The PDK used here is ASAP7 with modified .lib files: the timing, capacitance and power values were changed, while the .lef, .gds and wire RC files are unchanged. All results below are for the modified .lib, and differ from what the original PDK gives.

**src/rtl/jump_game_fsm_pkg.sv**
```systemverilog
// Shared types and constants for the Doodle-Jump game-flow controller.
// State encodings double as the screen-select codes driven on outstate.
package jump_game_fsm_pkg;

   typedef enum logic [2:0] {
      StMainMenu   = 3'b000,
      StLoading    = 3'b001,
      StGame       = 3'b010,
      StPause      = 3'b011,
      StRefreshing = 3'b100,
      StInit       = 3'b101,
      StGameOver   = 3'b110
   } state_e;

   localparam logic [2:0] ScrMenu     = 3'b000;
   localparam logic [2:0] ScrLoading  = 3'b001;
   localparam logic [2:0] ScrGame     = 3'b010;
   localparam logic [2:0] ScrPause    = 3'b011;
   localparam logic [2:0] ScrRefresh  = 3'b100;
   localparam logic [2:0] ScrInit     = 3'b101;
   localparam logic [2:0] ScrGameOver = 3'b110;

   localparam logic [7:0] KeySpace = 8'd44;
   localparam logic [7:0] KeyEsc   = 8'd41;

   function automatic logic [2:0] screen_code(state_e s);
      logic [2:0] code;
      unique case (s)
         StMainMenu:   code = ScrMenu;
         StLoading:    code = ScrLoading;
         StGame:       code = ScrGame;
         StPause:      code = ScrPause;
         StRefreshing: code = ScrRefresh;
         StInit:       code = ScrInit;
         StGameOver:   code = ScrGameOver;
         default:      code = ScrInit;
      endcase
      return code;
   endfunction

   function automatic int unsigned max3(int unsigned a, int unsigned b, int unsigned c);
      int unsigned m;
      m = (a > b) ? a : b;
      return (m > c) ? m : c;
   endfunction

endpackage

```
**src/rtl/jump_game_fsm_if.sv**
```systemverilog
// Game-flow controller signal bundle: frame/key/playfield inputs and screen outputs.
interface jump_game_fsm_if;

   logic       frame_tick;
   logic [7:0] Keycode;
   logic       refresh_en;
   logic       trigger;
   logic       player_dead;
   logic [2:0] outstate;
   logic       loadplat;
   logic       new_game;
   logic       refresh_timeout;

   modport master (
      output frame_tick, Keycode, refresh_en, trigger, player_dead,
      input  outstate, loadplat, new_game, refresh_timeout
   );

   modport slave (
      input  frame_tick, Keycode, refresh_en, trigger, player_dead,
      output outstate, loadplat, new_game, refresh_timeout
   );

endinterface

```
**src/rtl/jump_game_fsm_frame_counter.sv**
```systemverilog
// Saturating frame counter with synchronous clear; clear wins over tick.
module frame_counter #(
   parameter int unsigned Width = 8
) (
   input  logic             Clock,
   input  logic             Reset,
   input  logic             clr,
   input  logic             tick,
   output logic [Width-1:0] out
);

   logic [Width-1:0] cnt_q, cnt_d;

   always_comb begin
      cnt_d = cnt_q;
      if (clr) begin
         cnt_d = '0;
      end else if (tick && (cnt_q != '1)) begin
         cnt_d = cnt_q + 1'b1;
      end
   end

   always_ff @(posedge Clock or posedge Reset) begin
      if (Reset) begin
         cnt_q <= '0;
      end else begin
         cnt_q <= cnt_d;
      end
   end

   assign out = cnt_q;

endmodule

```
**src/rtl/jump_game_fsm.sv**
```systemverilog
// Top-level Doodle-Jump game-flow FSM: menu, loading, play, pause, refresh, game over.
// Keys are edge-detected against the previous cycle's keycode so held keys fire once.
module jump_game_fsm
   import jump_game_fsm_pkg::*;
#(
   parameter int unsigned LOAD_FRAMES     = 60,
   parameter int unsigned REFRESH_TIMEOUT = 120,
   parameter int unsigned OVER_HOLD       = 90,
   parameter logic [7:0]  KEY_START       = KeySpace,
   parameter logic [7:0]  KEY_PAUSE       = KeyEsc
) (
   input logic           Clock,
   input logic           Reset,
   jump_game_fsm_if.slave bus
);

   localparam int unsigned MaxFrames = max3(LOAD_FRAMES, REFRESH_TIMEOUT, OVER_HOLD);
   localparam int unsigned CNT_W     = $clog2(MaxFrames) + 1;

   localparam logic [CNT_W-1:0] LoadCnt    = CNT_W'(LOAD_FRAMES);
   localparam logic [CNT_W-1:0] RefreshCnt = CNT_W'(REFRESH_TIMEOUT);
   localparam logic [CNT_W-1:0] HoldCnt    = CNT_W'(OVER_HOLD);

   state_e           state_q, state_d;
   logic [7:0]       prev_key_q;
   logic             new_game_q, new_game_d;
   logic             rto_q, rto_d;
   logic             rto_set;
   logic             press_start, press_pause;
   logic             cnt_clr, cnt_tick;
   logic [CNT_W-1:0] count;

   assign press_start = (bus.Keycode == KEY_START) && (prev_key_q != KEY_START);
   assign press_pause = (bus.Keycode == KEY_PAUSE) && (prev_key_q != KEY_PAUSE);

   always_comb begin
      state_d = state_q;
      rto_set = 1'b0;
      unique case (state_q)
         StInit:     state_d = StMainMenu;
         StMainMenu: if (press_start) state_d = StLoading;
         StLoading:  if (count == LoadCnt) state_d = StGame;
         StGame: begin
            if (bus.player_dead) begin
               state_d = StGameOver;
            end else if (press_pause) begin
               state_d = StPause;
            end else if (bus.refresh_en) begin
               state_d = StRefreshing;
            end
         end
         StPause:    if (press_pause) state_d = StGame;
         StRefreshing: begin
            // A trigger arriving on the timeout cycle counts as a normal completion.
            if (bus.trigger) begin
               state_d = StGame;
            end else if (count == RefreshCnt) begin
               state_d = StGame;
               rto_set = 1'b1;
            end
         end
         StGameOver: if (press_start && (count >= HoldCnt)) state_d = StLoading;
         default:    state_d = StInit;
      endcase

      new_game_d = (state_d == StLoading) && (state_q != StLoading);
      rto_d      = new_game_d ? 1'b0 : (rto_q | rto_set);
   end

   assign cnt_clr  = (state_d != state_q);
   assign cnt_tick = bus.frame_tick &&
                     ((state_q == StLoading) || (state_q == StRefreshing) ||
                      (state_q == StGameOver));

   frame_counter #(
      .Width(CNT_W)
   ) u_cnt (
      .Clock(Clock),
      .Reset(Reset),
      .clr  (cnt_clr),
      .tick (cnt_tick),
      .out  (count)
   );

   always_ff @(posedge Clock or posedge Reset) begin
      if (Reset) begin
         state_q    <= StInit;
         prev_key_q <= 8'd0;
         new_game_q <= 1'b0;
         rto_q      <= 1'b0;
      end else begin
         state_q    <= state_d;
         prev_key_q <= bus.Keycode;
         new_game_q <= new_game_d;
         rto_q      <= rto_d;
      end
   end

   assign bus.outstate        = screen_code(state_q);
   assign bus.loadplat        = (state_q == StLoading);
   assign bus.new_game        = new_game_q;
   assign bus.refresh_timeout = rto_q;

endmodule

```
**src/flat_wrapper.sv**
```systemverilog
// flat-port wrapper written by rule: the top's interface ports become plain ports
module jump_game_fsm_flat import jump_game_fsm_pkg::*;
#(
   parameter int unsigned LOAD_FRAMES     = 60,
   parameter int unsigned REFRESH_TIMEOUT = 120,
   parameter int unsigned OVER_HOLD       = 90,
   parameter logic [7:0]  KEY_START       = KeySpace,
   parameter logic [7:0]  KEY_PAUSE       = KeyEsc
)
  (Clock, Reset, bus_frame_tick, bus_Keycode, bus_refresh_en, bus_trigger, bus_player_dead, bus_outstate, bus_loadplat, bus_new_game, bus_refresh_timeout);
  jump_game_fsm_if bus_i ();
  input logic Clock;
  input logic Reset;
  input wire logic [$bits(bus_i.frame_tick)-1:0] bus_frame_tick;
  input wire logic [$bits(bus_i.Keycode)-1:0] bus_Keycode;
  input wire logic [$bits(bus_i.refresh_en)-1:0] bus_refresh_en;
  input wire logic [$bits(bus_i.trigger)-1:0] bus_trigger;
  input wire logic [$bits(bus_i.player_dead)-1:0] bus_player_dead;
  output wire logic [$bits(bus_i.outstate)-1:0] bus_outstate;
  output wire logic [$bits(bus_i.loadplat)-1:0] bus_loadplat;
  output wire logic [$bits(bus_i.new_game)-1:0] bus_new_game;
  output wire logic [$bits(bus_i.refresh_timeout)-1:0] bus_refresh_timeout;
  assign bus_i.frame_tick = bus_frame_tick;
  assign bus_i.Keycode = bus_Keycode;
  assign bus_i.refresh_en = bus_refresh_en;
  assign bus_i.trigger = bus_trigger;
  assign bus_i.player_dead = bus_player_dead;
  assign bus_outstate = bus_i.outstate;
  assign bus_loadplat = bus_i.loadplat;
  assign bus_new_game = bus_i.new_game;
  assign bus_refresh_timeout = bus_i.refresh_timeout;
  jump_game_fsm #(.LOAD_FRAMES(LOAD_FRAMES), .REFRESH_TIMEOUT(REFRESH_TIMEOUT), .OVER_HOLD(OVER_HOLD), .KEY_START(KEY_START), .KEY_PAUSE(KEY_PAUSE)) u_core (.Clock(Clock), .Reset(Reset), .bus(bus_i));
endmodule
```
**config.mk**
```make
export PLATFORM = asap7
export DESIGN_NAME = jump_game_fsm_flat
export DESIGN_NICKNAME = d
export VERILOG_FILES = /design/src/rtl/jump_game_fsm_pkg.sv /design/src/rtl/jump_game_fsm_if.sv /design/src/rtl/jump_game_fsm_frame_counter.sv /design/src/rtl/jump_game_fsm.sv /design/src/flat_wrapper.sv
export SDC_FILE = /design/constraint.sdc
export NUM_CORES = 1
export LEC_CHECK = 0
export BUFFER_PORTS_ARGS = -buffer_cell BUFx2_ASAP7_75t_R
export CELL_PAD_IN_SITES_DETAIL_PLACEMENT = 0
export CELL_PAD_IN_SITES_GLOBAL_PLACEMENT = 1
export CORE_ASPECT_RATIO = 1.1
export CORE_MARGIN = 1
export CORE_UTILIZATION = 45
export CORNER = WC
export CTS_CLUSTER_SIZE = 25
export DETAILED_ROUTE_END_ITERATION = 12
export GPL_TIMING_DRIVEN = 0
export PLACE_DENSITY = 0.91
export SLEW_MARGIN = 20
export SYNTH_ARGS = -nofsm -noshare
export SYNTH_HDL_FRONTEND = slang
export SYNTH_HIERARCHICAL = 1
export SYNTH_MINIMUM_KEEP_SIZE = 0
export SYNTH_SLANG_ARGS = --single-unit
export WC_NLDM_LIB_FILES = /design/modified/asap7sc7p5t_AO_RVT_SS_nldm_211120.lib /design/modified/asap7sc7p5t_INVBUF_RVT_SS_nldm_220122.lib /design/modified/asap7sc7p5t_OA_RVT_SS_nldm_211120.lib /design/modified/asap7sc7p5t_SIMPLE_RVT_SS_nldm_211120.lib /design/modified/asap7sc7p5t_SEQ_RVT_SS_nldm_220123.lib
```
**constraint.sdc**
```tcl
# times in ps, capacitances in fF
create_clock -name Clock -period 721 [get_ports Clock]
set_input_delay 36.05 -clock Clock [delete_from_list [all_inputs] [get_ports Clock]]
set_output_delay 36.05 -clock Clock [all_outputs]
set_load 10 [all_outputs]
```
**asap7_excerpts/config.mk**
```make
# From asap7/config.mk (excerpt)
# A value set with ?= is a default, which the design's own settings replace.
export DONT_USE_CELLS          = *x1p*_ASAP7* *xp*_ASAP7*
export DONT_USE_CELLS          += SDF* ICG*
export IO_PLACER_H             ?= M4
export IO_PLACER_V             ?= M5
export MIN_ROUTING_LAYER       ?= M2
export MIN_CLK_ROUTING_LAYER   ?= M4
export MAX_ROUTING_LAYER       ?= M7
```
**asap7_excerpts/tech.lef**
```lef
# From asap7/lef/asap7_tech_1x_201209.lef (excerpt)
LAYER M1
  TYPE ROUTING ;
  DIRECTION VERTICAL ;
  PITCH 0.036 ;
  WIDTH 0.018 ;
END M1
LAYER M2
  TYPE ROUTING ;
  DIRECTION HORIZONTAL ;
  WIDTH 0.018 ;
  PITCH 0.045 0.036 ;
END M2
LAYER M3
  TYPE ROUTING ;
  DIRECTION VERTICAL ;
  PITCH 0.036 ;
  WIDTH 0.018 ;
END M3
LAYER M4
  TYPE ROUTING ;
  DIRECTION HORIZONTAL ;
  PITCH 0.048 ;
  WIDTH 0.024 ;
END M4
LAYER M5
  TYPE ROUTING ;
  DIRECTION VERTICAL ;
  PITCH 0.048 ;
  WIDTH 0.024 ;
END M5
LAYER M6
  TYPE ROUTING ;
  DIRECTION HORIZONTAL ;
  PITCH 0.064 ;
  WIDTH 0.032 ;
END M6
LAYER M7
  TYPE ROUTING ;
  DIRECTION VERTICAL ;
  PITCH 0.064 ;
  WIDTH 0.032 ;
  TYPE ROUTING ;
  DIRECTION VERTICAL ;
END M7
# From asap7/lef/asap7sc7p5t_28_R_1x_220121a.lef (excerpt)
SITE asap7sc7p5t
  CLASS CORE ;
  SIZE 0.054 BY 0.270 ;
END asap7sc7p5t
```
**asap7_excerpts/setRC.tcl**
```tcl
# From asap7/setRC.tcl (excerpt)
# kohm/um and fF/um, for estimates until the routed wires are extracted.
set_layer_rc -layer M2 -resistance 4.62311E-02 -capacitance 1.84542E-01
set_layer_rc -layer M3 -resistance 3.63251E-02 -capacitance 1.53955E-01
set_layer_rc -layer M4 -resistance 2.03083E-02 -capacitance 1.89434E-01
set_layer_rc -layer M5 -resistance 1.93005E-02 -capacitance 1.71593E-01
set_layer_rc -layer M6 -resistance 1.18619E-02 -capacitance 1.76146E-01
set_layer_rc -layer M7 -resistance 1.25311E-02 -capacitance 1.47030E-01
set_wire_rc -signal -resistance 3.23151E-02 -capacitance 1.73323E-01
set_wire_rc -clock -resistance 5.13971E-02 -capacitance 1.44549E-01
```
**asap7_excerpts/modified/cells.lib**
```liberty
/* modified .lib (not the original values) */
/* An excerpt, not the whole library; the values are the modified ones that the flow read. It holds,
   for a selection of cell families, the type with the most instances after synthesis of the first
   run. It also covers part of the worst setup path after layout of the first run. Some of that
   path's arcs have their delay table, with only the index points near the path's slews and loads.
   Where several tables fit an arc's edges, the slowest sets its delay; tables that set no delay on
   this path are left out. Further tables are examples, with their first few index points only. All
   files have the units and conditions of the first. Other cells, attributes and tables are omitted.
   */
/* /design/modified/asap7sc7p5t_AO_RVT_SS_nldm_211120.lib (modified) */
library (asap7sc7p5t_AO_RVT_SS_nldm_211120) {
  delay_model : table_lookup;
  capacitive_load_unit (1,ff);
  leakage_power_unit : "1pW";
  time_unit : "1ps";
  voltage_unit : "1V";
  nom_voltage : 0.63;
  lu_table_template (delay_template_7x7_x1) {
    variable_1 : input_net_transition;
    variable_2 : total_output_net_capacitance;
  }
  cell (AO21x1_ASAP7_75t_R) {
    area : 0.08748;
    leakage_power () {
      value : 2281.67;
    }
    pin (Y) {
      direction : output;
      function : "(A1 * A2) + (B)";
      max_capacitance : 46.08;
      timing () {
        related_pin : "A1";
        timing_sense : positive_unate;
        timing_type : combinational;
        cell_rise (delay_template_7x7_x1) {
          index_1 ("5, 10, 20");
          index_2 ("0.72, 1.44");
          values ( \
            "21.3414, 25.8828", \
            "22.4336, 26.9776", \
            "24.5458, 29.0602" \
          );
        }
      }
    }
    pin (A1) {
      direction : input;
      capacitance : 0.565957;
    }
    pin (A2) {
      direction : input;
      capacitance : 0.581077;
    }
    pin (B) {
      direction : input;
      capacitance : 0.582055;
    }
  }
}
/* /design/modified/asap7sc7p5t_INVBUF_RVT_SS_nldm_220122.lib (modified) */
library (asap7sc7p5t_INVBUF_RVT_SS_nldm_211120) {
  lu_table_template (delay_template_7x7_x1) {
    variable_1 : input_net_transition;
    variable_2 : total_output_net_capacitance;
  }
  power_lut_template (power_template_7x7_x1) {
    variable_1 : input_transition_time;
    variable_2 : total_output_net_capacitance;
  }
  cell (BUFx2_ASAP7_75t_R) {
    area : 0.0729;
    leakage_power () {
      value : 1244.69;
    }
    pin (Y) {
      direction : output;
      function : "A";
      max_capacitance : 92.16;
      timing () {
        related_pin : "A";
        timing_sense : positive_unate;
        timing_type : combinational;
        cell_rise (delay_template_7x7_x1) {
          index_1 ("5, 10, 20");
          index_2 ("1.44, 2.88");
          values ( \
            "22.9427, 27.9225", \
            "24.7259, 29.7281", \
            "28.1032, 33.0602" \
          );
        }
      }
    }
    pin (A) {
      direction : input;
      capacitance : 0.51663;
    }
  }
  cell (INVx1_ASAP7_75t_R) {
    area : 0.04374;
    leakage_power () {
      value : 537.44;
    }
    pin (Y) {
      direction : output;
      function : "!A";
      max_capacitance : 46.08;
      timing () {
        related_pin : "A";
        timing_sense : negative_unate;
        timing_type : combinational;
        cell_rise (delay_template_7x7_x1) {
          index_1 ("10, 20, 40");
          index_2 ("1.44, 2.88, 5.76");
          values ( \
            "11.0048, 17.213, 29.5474", \
            "13.4193, 19.6415, 31.9613", \
            "17.9736, 24.7269, 37.0824" \
          );
        }
      }
      internal_power () {
        related_pin : "A";
        rise_power (power_template_7x7_x1) {
          index_1 ("5, 10, 20");
          index_2 ("0.72, 1.44");
          values ( \
            "0.131353, 0.133381", \
            "0.127599, 0.130489", \
            "0.123296, 0.125294" \
          );
        }
      }
    }
    pin (A) {
      direction : input;
      capacitance : 0.457225;
    }
  }
}
/* /design/modified/asap7sc7p5t_OA_RVT_SS_nldm_211120.lib (modified) */
library (asap7sc7p5t_OA_RVT_SS_nldm_211120) {
  lu_table_template (delay_template_7x7_x1) {
    variable_1 : input_net_transition;
    variable_2 : total_output_net_capacitance;
  }
  cell (OA211x2_ASAP7_75t_R) {
    area : 0.11664;
    leakage_power () {
      value : 2312.06;
    }
    pin (Y) {
      direction : output;
      function : "(A1 * B * C) + (A2 * B * C)";
      max_capacitance : 92.16;
    }
    pin (A1) {
      direction : input;
      capacitance : 0.371065;
    }
    pin (A2) {
      direction : input;
      capacitance : 0.39475;
    }
    pin (B) {
      direction : input;
      capacitance : 0.299252;
    }
    pin (C) {
      direction : input;
      capacitance : 0.307628;
    }
  }
  cell (OA21x2_ASAP7_75t_R) {
    area : 0.10206;
    pin (Y) {
      direction : output;
      function : "(A1 * B) + (A2 * B)";
      max_capacitance : 92.16;
      timing () {
        related_pin : "B";
        timing_sense : positive_unate;
        timing_type : combinational;
        when : "(A1 * !A2)";
        cell_rise (delay_template_7x7_x1) {
          index_1 ("5, 10, 20, 40, 80");
          index_2 ("1.44, 2.88");
          values ( \
            "17.8836, 21.1971", \
            "18.6592, 21.9553", \
            "20.0857, 23.3881", \
            "22.9069, 26.2074", \
            "27.6117, 31.0085" \
          );
        }
      }
    }
    pin (A1) {
      direction : input;
      capacitance : 0.420664;
    }
    pin (A2) {
      direction : input;
      capacitance : 0.445198;
    }
    pin (B) {
      direction : input;
      capacitance : 0.435919;
    }
  }
}
/* /design/modified/asap7sc7p5t_SIMPLE_RVT_SS_nldm_211120.lib (modified) */
library (asap7sc7p5t_SIMPLE_RVT_SS_nldm_211120) {
  lu_table_template (delay_template_7x7_x1) {
    variable_1 : input_net_transition;
    variable_2 : total_output_net_capacitance;
  }
  power_lut_template (power_template_7x7_x1) {
    variable_1 : input_transition_time;
    variable_2 : total_output_net_capacitance;
  }
  cell (AND3x1_ASAP7_75t_R) {
    area : 0.08748;
    leakage_power () {
      value : 1432.41;
    }
    pin (Y) {
      direction : output;
      function : "(A * B * C)";
      max_capacitance : 46.08;
      timing () {
        related_pin : "A";
        timing_sense : positive_unate;
        timing_type : combinational;
        cell_rise (delay_template_7x7_x1) {
          index_1 ("5, 10, 20");
          index_2 ("0.72, 1.44, 2.88");
          values ( \
            "24.2722, 28.6877, 36.3479", \
            "25.1885, 29.5779, 37.26", \
            "27.2886, 31.691, 39.3676" \
          );
        }
      }
    }
    pin (A) {
      direction : input;
      capacitance : 0.427961;
    }
    pin (B) {
      direction : input;
      capacitance : 0.398684;
    }
    pin (C) {
      direction : input;
      capacitance : 0.398068;
    }
  }
  cell (NAND2x1_ASAP7_75t_R) {
    area : 0.08748;
    leakage_power () {
      value : 1132.09;
    }
    pin (Y) {
      direction : output;
      function : "(!A) + (!B)";
      max_capacitance : 46.08;
      timing () {
        related_pin : "A";
        timing_sense : negative_unate;
        timing_type : combinational;
        cell_rise (delay_template_7x7_x1) {
          index_1 ("5, 10");
          index_2 ("0.72, 1.44, 2.88");
          values ( \
            "14.4924, 19.0877, 28.0847", \
            "16.0842, 20.719, 29.7534" \
          );
        }
      }
    }
    pin (A) {
      direction : input;
      capacitance : 0.887903;
    }
    pin (B) {
      direction : input;
      capacitance : 0.887466;
    }
  }
  cell (NOR2x1_ASAP7_75t_R) {
    area : 0.08748;
    leakage_power () {
      value : 1054.97;
    }
    pin (Y) {
      direction : output;
      function : "(!A * !B)";
      max_capacitance : 46.08;
      timing () {
        related_pin : "A";
        timing_sense : negative_unate;
        timing_type : combinational;
        cell_rise (delay_template_7x7_x1) {
          index_1 ("5, 10, 20");
          index_2 ("0.72, 1.44, 2.88");
          values ( \
            "9.76129, 13.0164, 19.4554", \
            "10.9038, 14.183, 20.6485", \
            "12.8815, 16.1853, 22.6901" \
          );
        }
      }
    }
    pin (A) {
      direction : input;
      capacitance : 0.996617;
    }
    pin (B) {
      direction : input;
      capacitance : 1.01299;
    }
  }
  cell (OR3x1_ASAP7_75t_R) {
    area : 0.08748;
    pin (Y) {
      direction : output;
      function : "(A) + (B) + (C)";
      max_capacitance : 46.08;
      timing () {
        related_pin : "C";
        timing_sense : positive_unate;
        timing_type : combinational;
        cell_fall (delay_template_7x7_x1) {
          index_1 ("10, 20, 40");
          index_2 ("0.72, 1.44");
          values ( \
            "45.6117, 51.3071", \
            "47.6785, 53.3651", \
            "51.4603, 57.1402" \
          );
        }
      }
    }
    pin (A) {
      direction : input;
      capacitance : 0.549179;
    }
    pin (B) {
      direction : input;
      capacitance : 0.510903;
    }
    pin (C) {
      direction : input;
      capacitance : 0.511424;
    }
  }
  cell (OR4x1_ASAP7_75t_R) {
    area : 0.10206;
    leakage_power () {
      value : 692.077;
    }
    pin (Y) {
      direction : output;
      function : "(A) + (B) + (C) + (D)";
      max_capacitance : 46.08;
      timing () {
        related_pin : "D";
        timing_sense : positive_unate;
        timing_type : combinational;
        cell_fall (delay_template_7x7_x1) {
          index_1 ("10, 20, 40");
          index_2 ("1.44, 2.88");
          values ( \
            "66.1464, 76.5475", \
            "68.0036, 78.4015", \
            "71.2936, 81.6834" \
          );
        }
      }
      internal_power () {
        related_pin : "D";
        rise_power (power_template_7x7_x1) {
          index_1 ("5, 10, 20");
          index_2 ("0.72, 1.44");
          values ( \
            "0.11366, 0.117607", \
            "0.111108, 0.114966", \
            "0.106249, 0.108915" \
          );
        }
      }
    }
    pin (A) {
      direction : input;
      capacitance : 0.553988;
    }
    pin (B) {
      direction : input;
      capacitance : 0.50988;
    }
    pin (C) {
      direction : input;
      capacitance : 0.505853;
    }
    pin (D) {
      direction : input;
      capacitance : 0.524946;
    }
  }
  cell (TIEHIx1_ASAP7_75t_R) {
    area : 0.04374;
    leakage_power () {
      value : 0.993098;
    }
    pin (H) {
      direction : output;
      function : "1";
    }
  }
  cell (XNOR2x1_ASAP7_75t_R) {
    area : 0.17496;
    leakage_power () {
      value : 4520.14;
    }
    pin (Y) {
      direction : output;
      function : "(A * B) + (!A * !B)";
      max_capacitance : 46.08;
      timing () {
        related_pin : "B";
        timing_sense : positive_unate;
        timing_type : combinational;
        when : "A";
        cell_fall (delay_template_7x7_x1) {
          index_1 ("10, 20");
          index_2 ("0.72, 1.44");
          values ( \
            "29.5788, 33.6357", \
            "33.4896, 37.5508" \
          );
        }
      }
    }
    pin (A) {
      direction : input;
      capacitance : 1.30951;
    }
    pin (B) {
      direction : input;
      capacitance : 1.3178;
    }
  }
}
/* /design/modified/asap7sc7p5t_SEQ_RVT_SS_nldm_220123.lib (modified) */
library (asap7sc7p5t_SEQ_RVT_SS_nldm_220123) {
  lu_table_template (delay_template_7x7) {
    variable_1 : input_net_transition;
    variable_2 : total_output_net_capacitance;
  }
  power_lut_template (passive_power_template_7x1) {
    variable_1 : input_transition_time;
  }
  cell (DFFASRHQNx1_ASAP7_75t_R) {
    area : 0.37908;
    leakage_power () {
      value : 5045.53;
    }
    pin (QN) {
      direction : output;
      function : "IQN";
      max_capacitance : 46.08;
      timing () {
        related_pin : "CLK";
        timing_sense : non_unate;
        timing_type : rising_edge;
        cell_rise (delay_template_7x7) {
          index_1 ("40, 80, 160");
          index_2 ("1.44, 2.88");
          values ( \
            "71.0745, 81.0478", \
            "79.14, 89.1152", \
            "90.5545, 100.519" \
          );
        }
      }
    }
    pin (CLK) {
      direction : input;
      capacitance : 0.325487;
      internal_power () {
        when : "(!D * !RESETN * !SETN * !QN)";
        rise_power (passive_power_template_7x1) {
          index_1 ("5, 10");
          values ( \
            "0.248354, 0.246514" \
          );
        }
      }
    }
    pin (D) {
      direction : input;
      capacitance : 0.395858;
    }
    pin (RESETN) {
      direction : input;
      capacitance : 0.528019;
    }
    pin (SETN) {
      direction : input;
      capacitance : 0.769807;
    }
    ff (IQN,IQNN) {
      clear : "!SETN";
      clocked_on : "CLK";
      next_state : "!D";
      preset : "!RESETN";
    }
  }
}
```
The following results are with the modified .lib, not the original.
# Word-level counts from Yosys, hierarchy flattened
# Cells that the tools add are included.
# W data, S select, Z words.
# classes
bitwise	1
add_sub_neg	1
n_lt_le_gt_ge	1
mux	17
n_eq_ne	16
n_reduce_logical	10
# op_table
operator	count
$mux W3	9
$eq A8 B6 Y1 const B	3
$pmux W3 S7	1
$pmux W3 S6	1
$mux W8	2
$ne A8 B6 Y1 const B	2
$eq A3 B3 Y1 const B	3
$add A8 B1 Y8 const B	1
$eq A8 B7 Y1 const B	1
$ge A8 B7 Y1 const B	1
$ne A8 B8 Y1 const B	1
$eq A3 B1 Y1 const B	2
$eq A3 B2 Y1 const B	2
$logic_and A1 B1 Y1	6
$mux W1	4
$logic_not A3 Y1	1
$ne A3 B1 Y1 const B	1
$ne A3 B3 Y1	1
$logic_or A1 B1 Y1	2
$reduce_bool A2 Y1	1
$or A1 B1 Y1	1
# word_totals
inputBits	14
ff_bits	21

# Depth between registers and ports, before layout
# Gate-level depths: netlist of the first run.
# depth
ltp_word	8
ltp_mapped	14
depth_no_buf	11

# By module
# The synthesis of the first run kept the hierarchy.
# by_module_without_submodules
module	area_per_inst_um2	instances	seq_area_each_um2	cells_per_inst
jump_game_fsm	11.883	1	4.928	93
frame_counter	6.678	1	3.033	53

# Worst setup path after synthesis of the first run
# Ideal clock, no wire load.
# synth_path
path_kind	reg2reg
from	register u_core.u_cnt.cnt_q[0], in the netlist u_core/u_cnt/out[0]
to	register u_core.u_cnt.cnt_q[0], in the netlist u_core/u_cnt/out[0]
setup_time_ps	24.3
stages_incl_launch_ff	14
path_buffers	2
period_less_slack_ps	526.6
arrival_ps	502.3
slack_ps	194.4
cell_sequence	DFFASRHQNx1 -> INVx1 -> OR4x1 -> OR3x1 -> OA211x2 -> OA21x2 -> OR4x1 -> BUFx6f -> XNOR2x1 -> OR4x1 -> INVx1 -> OA21x2 -> OA21x2 -> BUFx2
# synth_between
elab_chain_len	6
word_cells_on_any_way	16
cone_classes	add/sub (1); order compare (1); eq/ne (4); mux (7); reduce/logical (3)
# synth_rtl
item	line	text
start: declaration	jump_game_fsm_frame_counter.sv:12	logic [Width-1:0] cnt_q, cnt_d;
start signal: assignment	jump_game_fsm_frame_counter.sv:27	cnt_q <= cnt_d;
$ge A8 B7 Y1 or $eq A8 B7 Y1 (tied branches)	jump_game_fsm.sv:62, jump_game_fsm.sv:57	
$logic_and A1 B1 Y1 or $mux W3 (tied branches)	jump_game_fsm.sv:62, jump_game_fsm.sv:57	
$mux W3 (on tied branches)	jump_game_fsm.sv:62, jump_game_fsm.sv:55	
$pmux W3 S7 (*)	jump_game_fsm.sv:39	unique case (state_q)
via u_core.state_d[0]	jump_game_fsm.sv:24	state_e state_q, state_d;
$ne A3 B3 Y1 (*)	jump_game_fsm.sv:70	assign cnt_clr = (state_d != state_q);
via u_core.cnt_clr	jump_game_fsm.sv:30	logic cnt_clr, cnt_tick;
$mux W8 or $reduce_bool A2 Y1 (tied branches)	n/a	
# Mark *: on every way through the listed nets, which the timed path passes. The rest lies on a longest branch. The select of a mux whose other input is x is not followed.
# A chain may end at the register's enable or synchronous reset.

# Worst setup path after layout of the first run
# layout_path
from	register u_core.u_cnt.cnt_q[1], in the netlist u_core/u_cnt/out[1]
to	register u_core.u_cnt.cnt_q[0], in the netlist u_core/u_cnt/out[0]
# Same word-level chain as after synthesis.

# The excerpt's cells in the synthesized netlist of the first run
# synth_cell_usage
cell	count	total_area_um2
INVx1	28	1.225
DFFASRHQNx1	21	7.961
BUFx2	14	1.021
OR4x1	11	1.123
NAND2x1	10	0.875
OA211x2	8	0.933
AND3x1	8	0.700
OA21x2	7	0.714
AO21x1	5	0.437
OR3x1	5	0.437
NOR2x1	3	0.262
TIEHIx1	2	0.087
XNOR2x1	1	0.175
other types (12)	23	2.610
total	146	18.560

# Slew, load and delay along the final worst setup path of the first run
# With extracted wires. A load is pins plus wire; the timer also models wire resistance, so a delay can differ from the table's value at that load.
# layout_path_start
path_kind	reg2reg
launch_clock_arrival_ps	62.3
# layout_arcs
cell	pins	edge_in_out	wire_delay_in_ps	input_slew_ps	fanout	load_fF	arc_delay_ps	t_out_ps
DFFASRHQNx1	CLK to QN	rise to rise	0.0	46.5	4	2.46	79.3	141.6
INVx1	A to Y	rise to fall	0.3	42.3	5	2.77	21.3	163.2
OR4x1	C to Y	fall to fall	0.2	24.7	1	0.82	62.2	225.6
OR3x1	C to Y	fall to fall	0.1	23.7	2	1.19	52.1	277.7
OA211x2	A2 to Y	fall to fall	0.1	24.3	1	0.73	28.9	306.7
OA21x2	B to Y	fall to fall	0.1	11.9	1	0.57	14.0	320.9
OR4x1	B to Y	fall to fall	0.0	7.8	1	1.35	61.3	382.2
BUFx6f	A to Y	fall to fall	0.1	29.9	3	2.38	29.7	412.0
XNOR2x1	B to Y	fall to fall	0.3	11.0	1	0.68	29.7	442.0
OR4x1	D to Y	fall to fall	0.1	20.6	2	1.98	71.9	513.9
INVx1	A to Y	fall to rise	0.2	37.2	7	3.63	27.0	541.1
OA21x2	B to Y	rise to rise	0.5	40.4	1	0.52	20.8	562.5
OA21x2	B to Y	rise to rise	0.0	7.5	1	0.68	16.5	579.1
BUFx2	A to Y	rise to rise	0.1	8.2	1	0.46	20.7	599.8
# layout_path_end
arrival_ps	599.9
required_ps	761.6
slack_ps	161.7

The following results are with the modified .lib, not the original.
==> results of run 1 <==
worst reg2reg max path: cells and delay by family, from the launching register on:
| kind | cells | stage delay, ps |
|---|---|---|
| compound gates | 4 | 81 |
| xor+xnor | 1 | 30 |
| flops | 1 | 79 |
| simple gates | 4 | 248 |
| buf+inv | 4 | 99 |
synthesized netlist by cell type, drive strengths merged:
library cell | number | area share
INV | 28 | 0.066
DFFASRHQN | 21 | 0.43
BUF | 16 | 0.068
OR4 | 11 | 0.060
NAND2 | 10 | 0.047
AND3 | 8 | 0.038
OA211 | 8 | 0.050
OA21 | 7 | 0.038
AO21 | 5 | 0.024
OR3 | 5 | 0.024
AND2 | 4 | 0.019
OAI21 | 4 | 0.025
AND5 | 3 | 0.019
NOR2 | 3 | 0.014
AND4 | 2 | 0.011
OR2 | 2 | 0.0094
OR5 | 2 | 0.013
TIEHI | 2 | 0.0047
AO221 | 1 | 0.0079
AOI211 | 1 | 0.0094
AOI21 | 1 | 0.0063
NOR3 | 1 | 0.0086
XNOR2 | 1 | 0.0094
worst max-delay path by stage:
stage / endpoint / startpoint / cells past startpoint / slack [ps]
floorplan: u_core/u_cnt/out[0] / u_core/u_cnt/out[0] / 13 / 194
global placement: u_core/u_cnt/out[0] / u_core/u_cnt/out[0] / 13 / 171
detailed placement: u_core/u_cnt/out[0] / u_core/u_cnt/out[0] / 13 / 169
CTS: u_core/u_cnt/out[0] / u_core/u_cnt/out[1] / 13 / 164
global route: u_core/u_cnt/out[0] / u_core/u_cnt/out[1] / 13 / 146
finish: u_core/u_cnt/out[0] / u_core/u_cnt/out[1] / 13 / 162
cell families after synthesis:
kind of cell,Yosys count
compound gates,27
flops,21
simple gates,51
buf+inv,44
other cells,2
xor+xnor,1
power by group:
part / internal (W) / switching [W]
combinational: 0.00000868 / 0.00000875
clock: 0.00000563 / 0.00000701
sequential: 0.0000232 / 0.000000892
layer usage:
layer | GRT usage | vias up | share of wire
M1 | - | 580 | -
M2 | 0.121 | 777 | 0.36
M3 | 0.130 | 63 | 0.54
M4 | 0.0220 | 13 | 0.069
M5 | 0.0140 | 0 | 0.033
M6 | 0 | 0 | 0
M7 | 0 | - | 0
registers in the layout (all words and copies together), names as in the netlist:
register                    flops
u_core/prev_key_q               8
u_core/bus.refresh_timeout      1
u_core/u_cnt/out                8
u_core/state_q                  3
u_core/bus.new_game             1
what timing repair did:
item / 4_1_cts / 5_1_grt
endpoints found under the setup margin: 0 / 0
hold buffers: 13 / 4
endpoints found under the hold margin: 27 / 4
stage by stage:
stage / instances / hold WS, ps
2_1_floorplan: 165 / 22.1
3_3_place_gp: 232 / 46.5
3_5_place_dp: 232 / 46.6
4_1_cts: 249 / 0.978
5_1_grt: 253 / 11.5
6_report: 253 / 10.9
cell type report:
class,count,share of cell area
Multi-Input combinational cell,79,0.338
Tie cell,21,0.0387
Inverter,28,0.0516
Sequential cell,21,0.335
Timing Repair Buffer,36,0.110
Buffer,16,0.0528
Clock buffer,4,0.0141
Tap cell,48,0.0589
==> flow_metrics.tcl, run 1 <==
set metrics [dict create \
    multiInputGateArea_sq_um 8.03 \
    utilization 0.606 \
    cp-end-kind "flop" \
    area_delta_synth_final_pct 28.0 \
    fill_cells 212 \
    ff2ff_path_depth 13 \
    peakVddDrop_uv 567 \
    wl_per_cell_microns 1.32 \
    ctsLongestPathBuffers 2 \
    grt_max_degree 14 \
    coreArea_sq_um 39.2 \
    crit_arrival_ps 600 \
    r2r_start "u_core/u_cnt/out[1]" \
    final_area_sq_um 23.8 \
    skew_ps 6.16 \
    ant_nets 0 \
    cts_tree "done" \
    rsz0062_at_grt "no" \
    grt_pass1_wl_microns 556 \
    io_buffers 19 \
    routed_wirelength_microns 334 \
    drc_errors 0 \
    outcome "completed" \
    synth_comb_area_leader "simple AND/OR/NAND/NOR gates" \
    setup_ws_ps 162 \
    fp.dieH_microns 8.74 \
    first_global_vias 1307 \
    min_period_over_period 0.776 \
    ff_latch_area_sq_um 7.96 \
    place_area_sq_um 22.2 \
    wl_m4_microns 23 \
    yosys.area_share.simple 0.262 \
    required_ps 762 \
    detailedPlace.worstSlack_ps 169 \
    p_leak_nw 234 \
    yosys.area_share.xor_xnor 0.00943 \
    r2r_end "u_core/u_cnt/out[0]" \
    cp_slowest_cell "DFFASRHQNx1" \
    die_area_sq_um 71.0 \
    nets 220 \
    insertedDiodeCount 0 \
    clkTransAtPathRegs_ps 47 \
    start_util 0.474 \
    clock_latency_ps 62 \
    synth_compound_gate_area_share 0.161 \
    setup_viol 0 \
    worstPathCellList "INVx1, OR4x1, OR3x1, OA211x2, OA21x2, OR4x1, BUFx6f, XNOR2x1, OR4x1, INVx1, OA21x2, OA21x2, BUFx2" \
    layout_min_cycle_time_ps 559 \
    synth-seq-area-share 0.429 \
    grtUsageTotal 0.0594 \
    cts_max_level 1 \
    timing.fmax_mhz 1790 \
    synth_cells 146 \
    hold_path_class "input port to asynchronous set/reset pin" \
    worstMarginPinSlew_ps 91.6 \
    final_common_cell "BUFx2" \
    ys_warn_count 34 \
    wl_m2_microns 119 \
    layout_common_cells "BUFx2, INVx1, DFFASRHQNx1, TIEHIx1, OR4x1" \
    fin_tns_setup_ps 0 \
    ios 20 \
    first_iter_violations 22 \
    place_congestion 0.490 \
    worstSetupPathType "flop to flop" \
    worst_setup_path_start_kind "flop" \
    finalPower_w 0.0000544 \
    chipWidth_microns 8.12 \
    max_cap_viol_count 0 \
    timing.final.hold_violations 0 \
    drv_slew 0 \
    path_delay_family "simple AND/OR/NAND/NOR gates" \
    overflow 0 \
    critPathMaxStageDelay_ps 79 \
    drtPass1Iterations 2 \
    dr_total_vias 1433 \
    worst-path-max-fanout 7 \
    cts_resized 0 \
    syn_area_per_cell_sq_um 0.127 \
    slew_headroom 0.714 \
    synth_fa_ha_area_frac 0 \
    wl_m3_microns 179 \
    ys_seq_elements 21 \
    postCtsSetupBuffers 0 \
    cts_made_buffers 3 \
    placementRows 24 \
    path_buf_inv 4 \
    synth.distinct_cells 25 \
    powerDensity_nw_per_um2 2290 \
    via_per_inst 5.66 \
    dpl.hpwl_microns 255 \
    clkSinkCount 21 \
    r2r_slack_ps 162 \
    root_buffer "BUFx2" \
    synth_area_sq_um 18.6 \
    post_route_cells_drive_above_1_share 0.376 \
]
Note: power is estimated with default switching activity, not from simulation.
==> run 2: changes to the inputs <==
==> constraint.sdc (replaced) <==
# times in ps, capacitances in fF
create_clock -name Clock -period 568 [get_ports Clock]
set_input_delay 28.4 -clock Clock [delete_from_list [all_inputs] [get_ports Clock]]
set_output_delay 28.4 -clock Clock [all_outputs]
set_load 10 [all_outputs]
The following results are with the modified .lib, not the original.
==> run 2 against run 1 <==
Net effect:
- flip-flop and latch count unchanged
- maximum frequency increased by 1.8%
- utilization increased by 0.22 points
- global-route usage increased by 0.24 points
- power grew 28%
- via count up 3.2%
==> flow_metrics.tcl, run 2 (synthesized netlist as in run 1, its figures left out) <==
set metrics [dict create \
    outcome "completed" \
    timing.final.hold_violations 0 \
    slew_headroom 0.708 \
    p_leak_nw 235 \
    peakVddDrop_uv 681 \
    nets 221 \
    worstMarginPinSlew_ps 93.3 \
    powerDensity_nw_per_um2 2910 \
    fp.dieH_microns 8.74 \
    path_buf_inv 4 \
    required_ps 609 \
    io_buffers 19 \
    clock_latency_ps 63 \
    ctsLongestPathBuffers 2 \
    ios 20 \
    placementRows 24 \
    via_per_inst 5.82 \
    r2r_start "u_core/u_cnt/out[6]" \
    area_delta_synth_final_pct 28.4 \
    worst_setup_path_start_kind "flop" \
    drc_errors 0 \
    worstSetupPathType "flop to flop" \
    skew_ps 6.69 \
    worst-path-max-fanout 7 \
    drv_slew 0 \
    dr_total_vias 1479 \
    clkTransAtPathRegs_ps 47 \
    layout_min_cycle_time_ps 550 \
    dpl.hpwl_microns 255 \
    start_util 0.474 \
    setup_viol 0 \
    coreArea_sq_um 39.2 \
    ant_nets 0 \
    max_cap_viol_count 0 \
    crit_start "u_core/u_cnt/out[6]" \
    insertedDiodeCount 0 \
    chipWidth_microns 8.12 \
    fill_cells 214 \
    cts_tree "done" \
    cp_slowest_cell "DFFASRHQNx1" \
    cts_made_buffers 3 \
    path_delay_family "simple AND/OR/NAND/NOR gates" \
    first_global_vias 1357 \
    cp-end-kind "flop" \
    final_common_cell "BUFx2" \
    fin_tns_setup_ps 0 \
    critPathMaxStageDelay_ps 79 \
    cts_max_level 1 \
    drtPass1Iterations 3 \
    min_period_over_period 0.967 \
    grt_pass1_wl_microns 572 \
    finalPower_w 0.0000694 \
    overflow 0 \
    layout_common_cells "BUFx2, INVx1, DFFASRHQNx1, TIEHIx1, OR4x1" \
    first_iter_violations 19 \
    grtUsageTotal 0.0618 \
    place_congestion 0.490 \
    root_buffer "BUFx2" \
    worstPathCellList "INVx1, OR4x1, OR3x1, OA211x2, OA21x2, OR4x1, BUFx6f, XNOR2x1, OR4x1, INVx2, OA21x2, OA21x2, BUFx2" \
    crit_arrival_ps 590 \
    wl_per_cell_microns 1.36 \
    rsz0062_at_grt "no" \
    routed_wirelength_microns 345 \
    die_area_sq_um 71.0 \
    clkSinkCount 21 \
    grt_max_degree 14 \
    hold_path_class "input port to asynchronous set/reset pin" \
    post_route_cells_drive_above_1_share 0.383 \
    hold_slack_ps 1.87 \
    timing.fmax_mhz 1820 \
]
-- run 2: cell types whose count changed in the layout (fill, tap and decap cells not counted) --
cell	previous run	this run
BUFx2	53	54
INVx1	28	27
INVx2	0	1
-- run 2: final timing paths --
check	to	slack, ps	cells after the start
min in group Clock	u_core/prev_key_q[2]	14	3
max	u_core/u_cnt/out[0]	18	13
max reg2reg	u_core/u_cnt/out[0]	18	13
max in group asynchronous	u_core/state_q[0]	510	3
min	u_core/u_cnt/out[6]	2	3
min reg2reg	u_core/bus.refresh_timeout	64	2
-- run 2: routing by layer --
layer	wire, microns	part of all wire	global-route usage
M2	117	0.34	0.128
M3	190	0.55	0.135
M4	26	0.075	0.0168
M5	11	0.032	0.0177
M6	0	0	0
M7	0	0	0
-- run 2: timing repair --
item	4_1_cts	5_1_grt
setup buffers	0	1
setup endpoints to repair	0	4
resized for setup	0	1
hold buffers	17	0
hold endpoints to repair	29	0
-- run 2: final cells by class --
| class | count | area [sq um] | share of cell area |
|---|---|---|---|
| Clock buffer | 4 | 0.335 | 0.0141 |
| Tie cell | 21 | 0.919 | 0.0385 |
| Sequential cell | 21 | 7.96 | 0.334 |
| Multi-Input combinational cell | 79 | 8.03 | 0.337 |
| Tap cell | 48 | 1.40 | 0.0587 |
| Inverter | 28 | 1.24 | 0.0520 |
| Buffer | 16 | 1.25 | 0.0526 |
| Timing Repair Buffer | 37 | 2.70 | 0.113 |
-- run 2: worst register-to-register path, stage delays in order, from the launching register on --
cell and delay (ps):
DFFASRHQNx1 79, INVx1 23, OR4x1 61, OR3x1 52, OA211x2 29, OA21x2 14
OR4x1 61, BUFx6f 30, XNOR2x1 30, OR4x1 71, INVx2 21, OA21x2 19
OA21x2 17, BUFx2 21
-- run 2: report_power, final --
group	switching, W	internal [W]
sequential	0.00000109	0.0000294
combinational	0.0000114	0.0000111
clock	0.00000895	0.00000715
total	0.0000215	0.0000477
-- run 2: per-stage QoR --
stage	cells	util	instance area, sq um	worst slack [ps]
floorplan	165	-	19.4	41.4
global placement	232	0.566	22.2	18.1
detailed placement	232	0.566	22.2	16.1
CTS	253	0.606	23.8	11.0
global route	254	0.608	23.8	4.66
finish	254	0.608	23.8	18.5
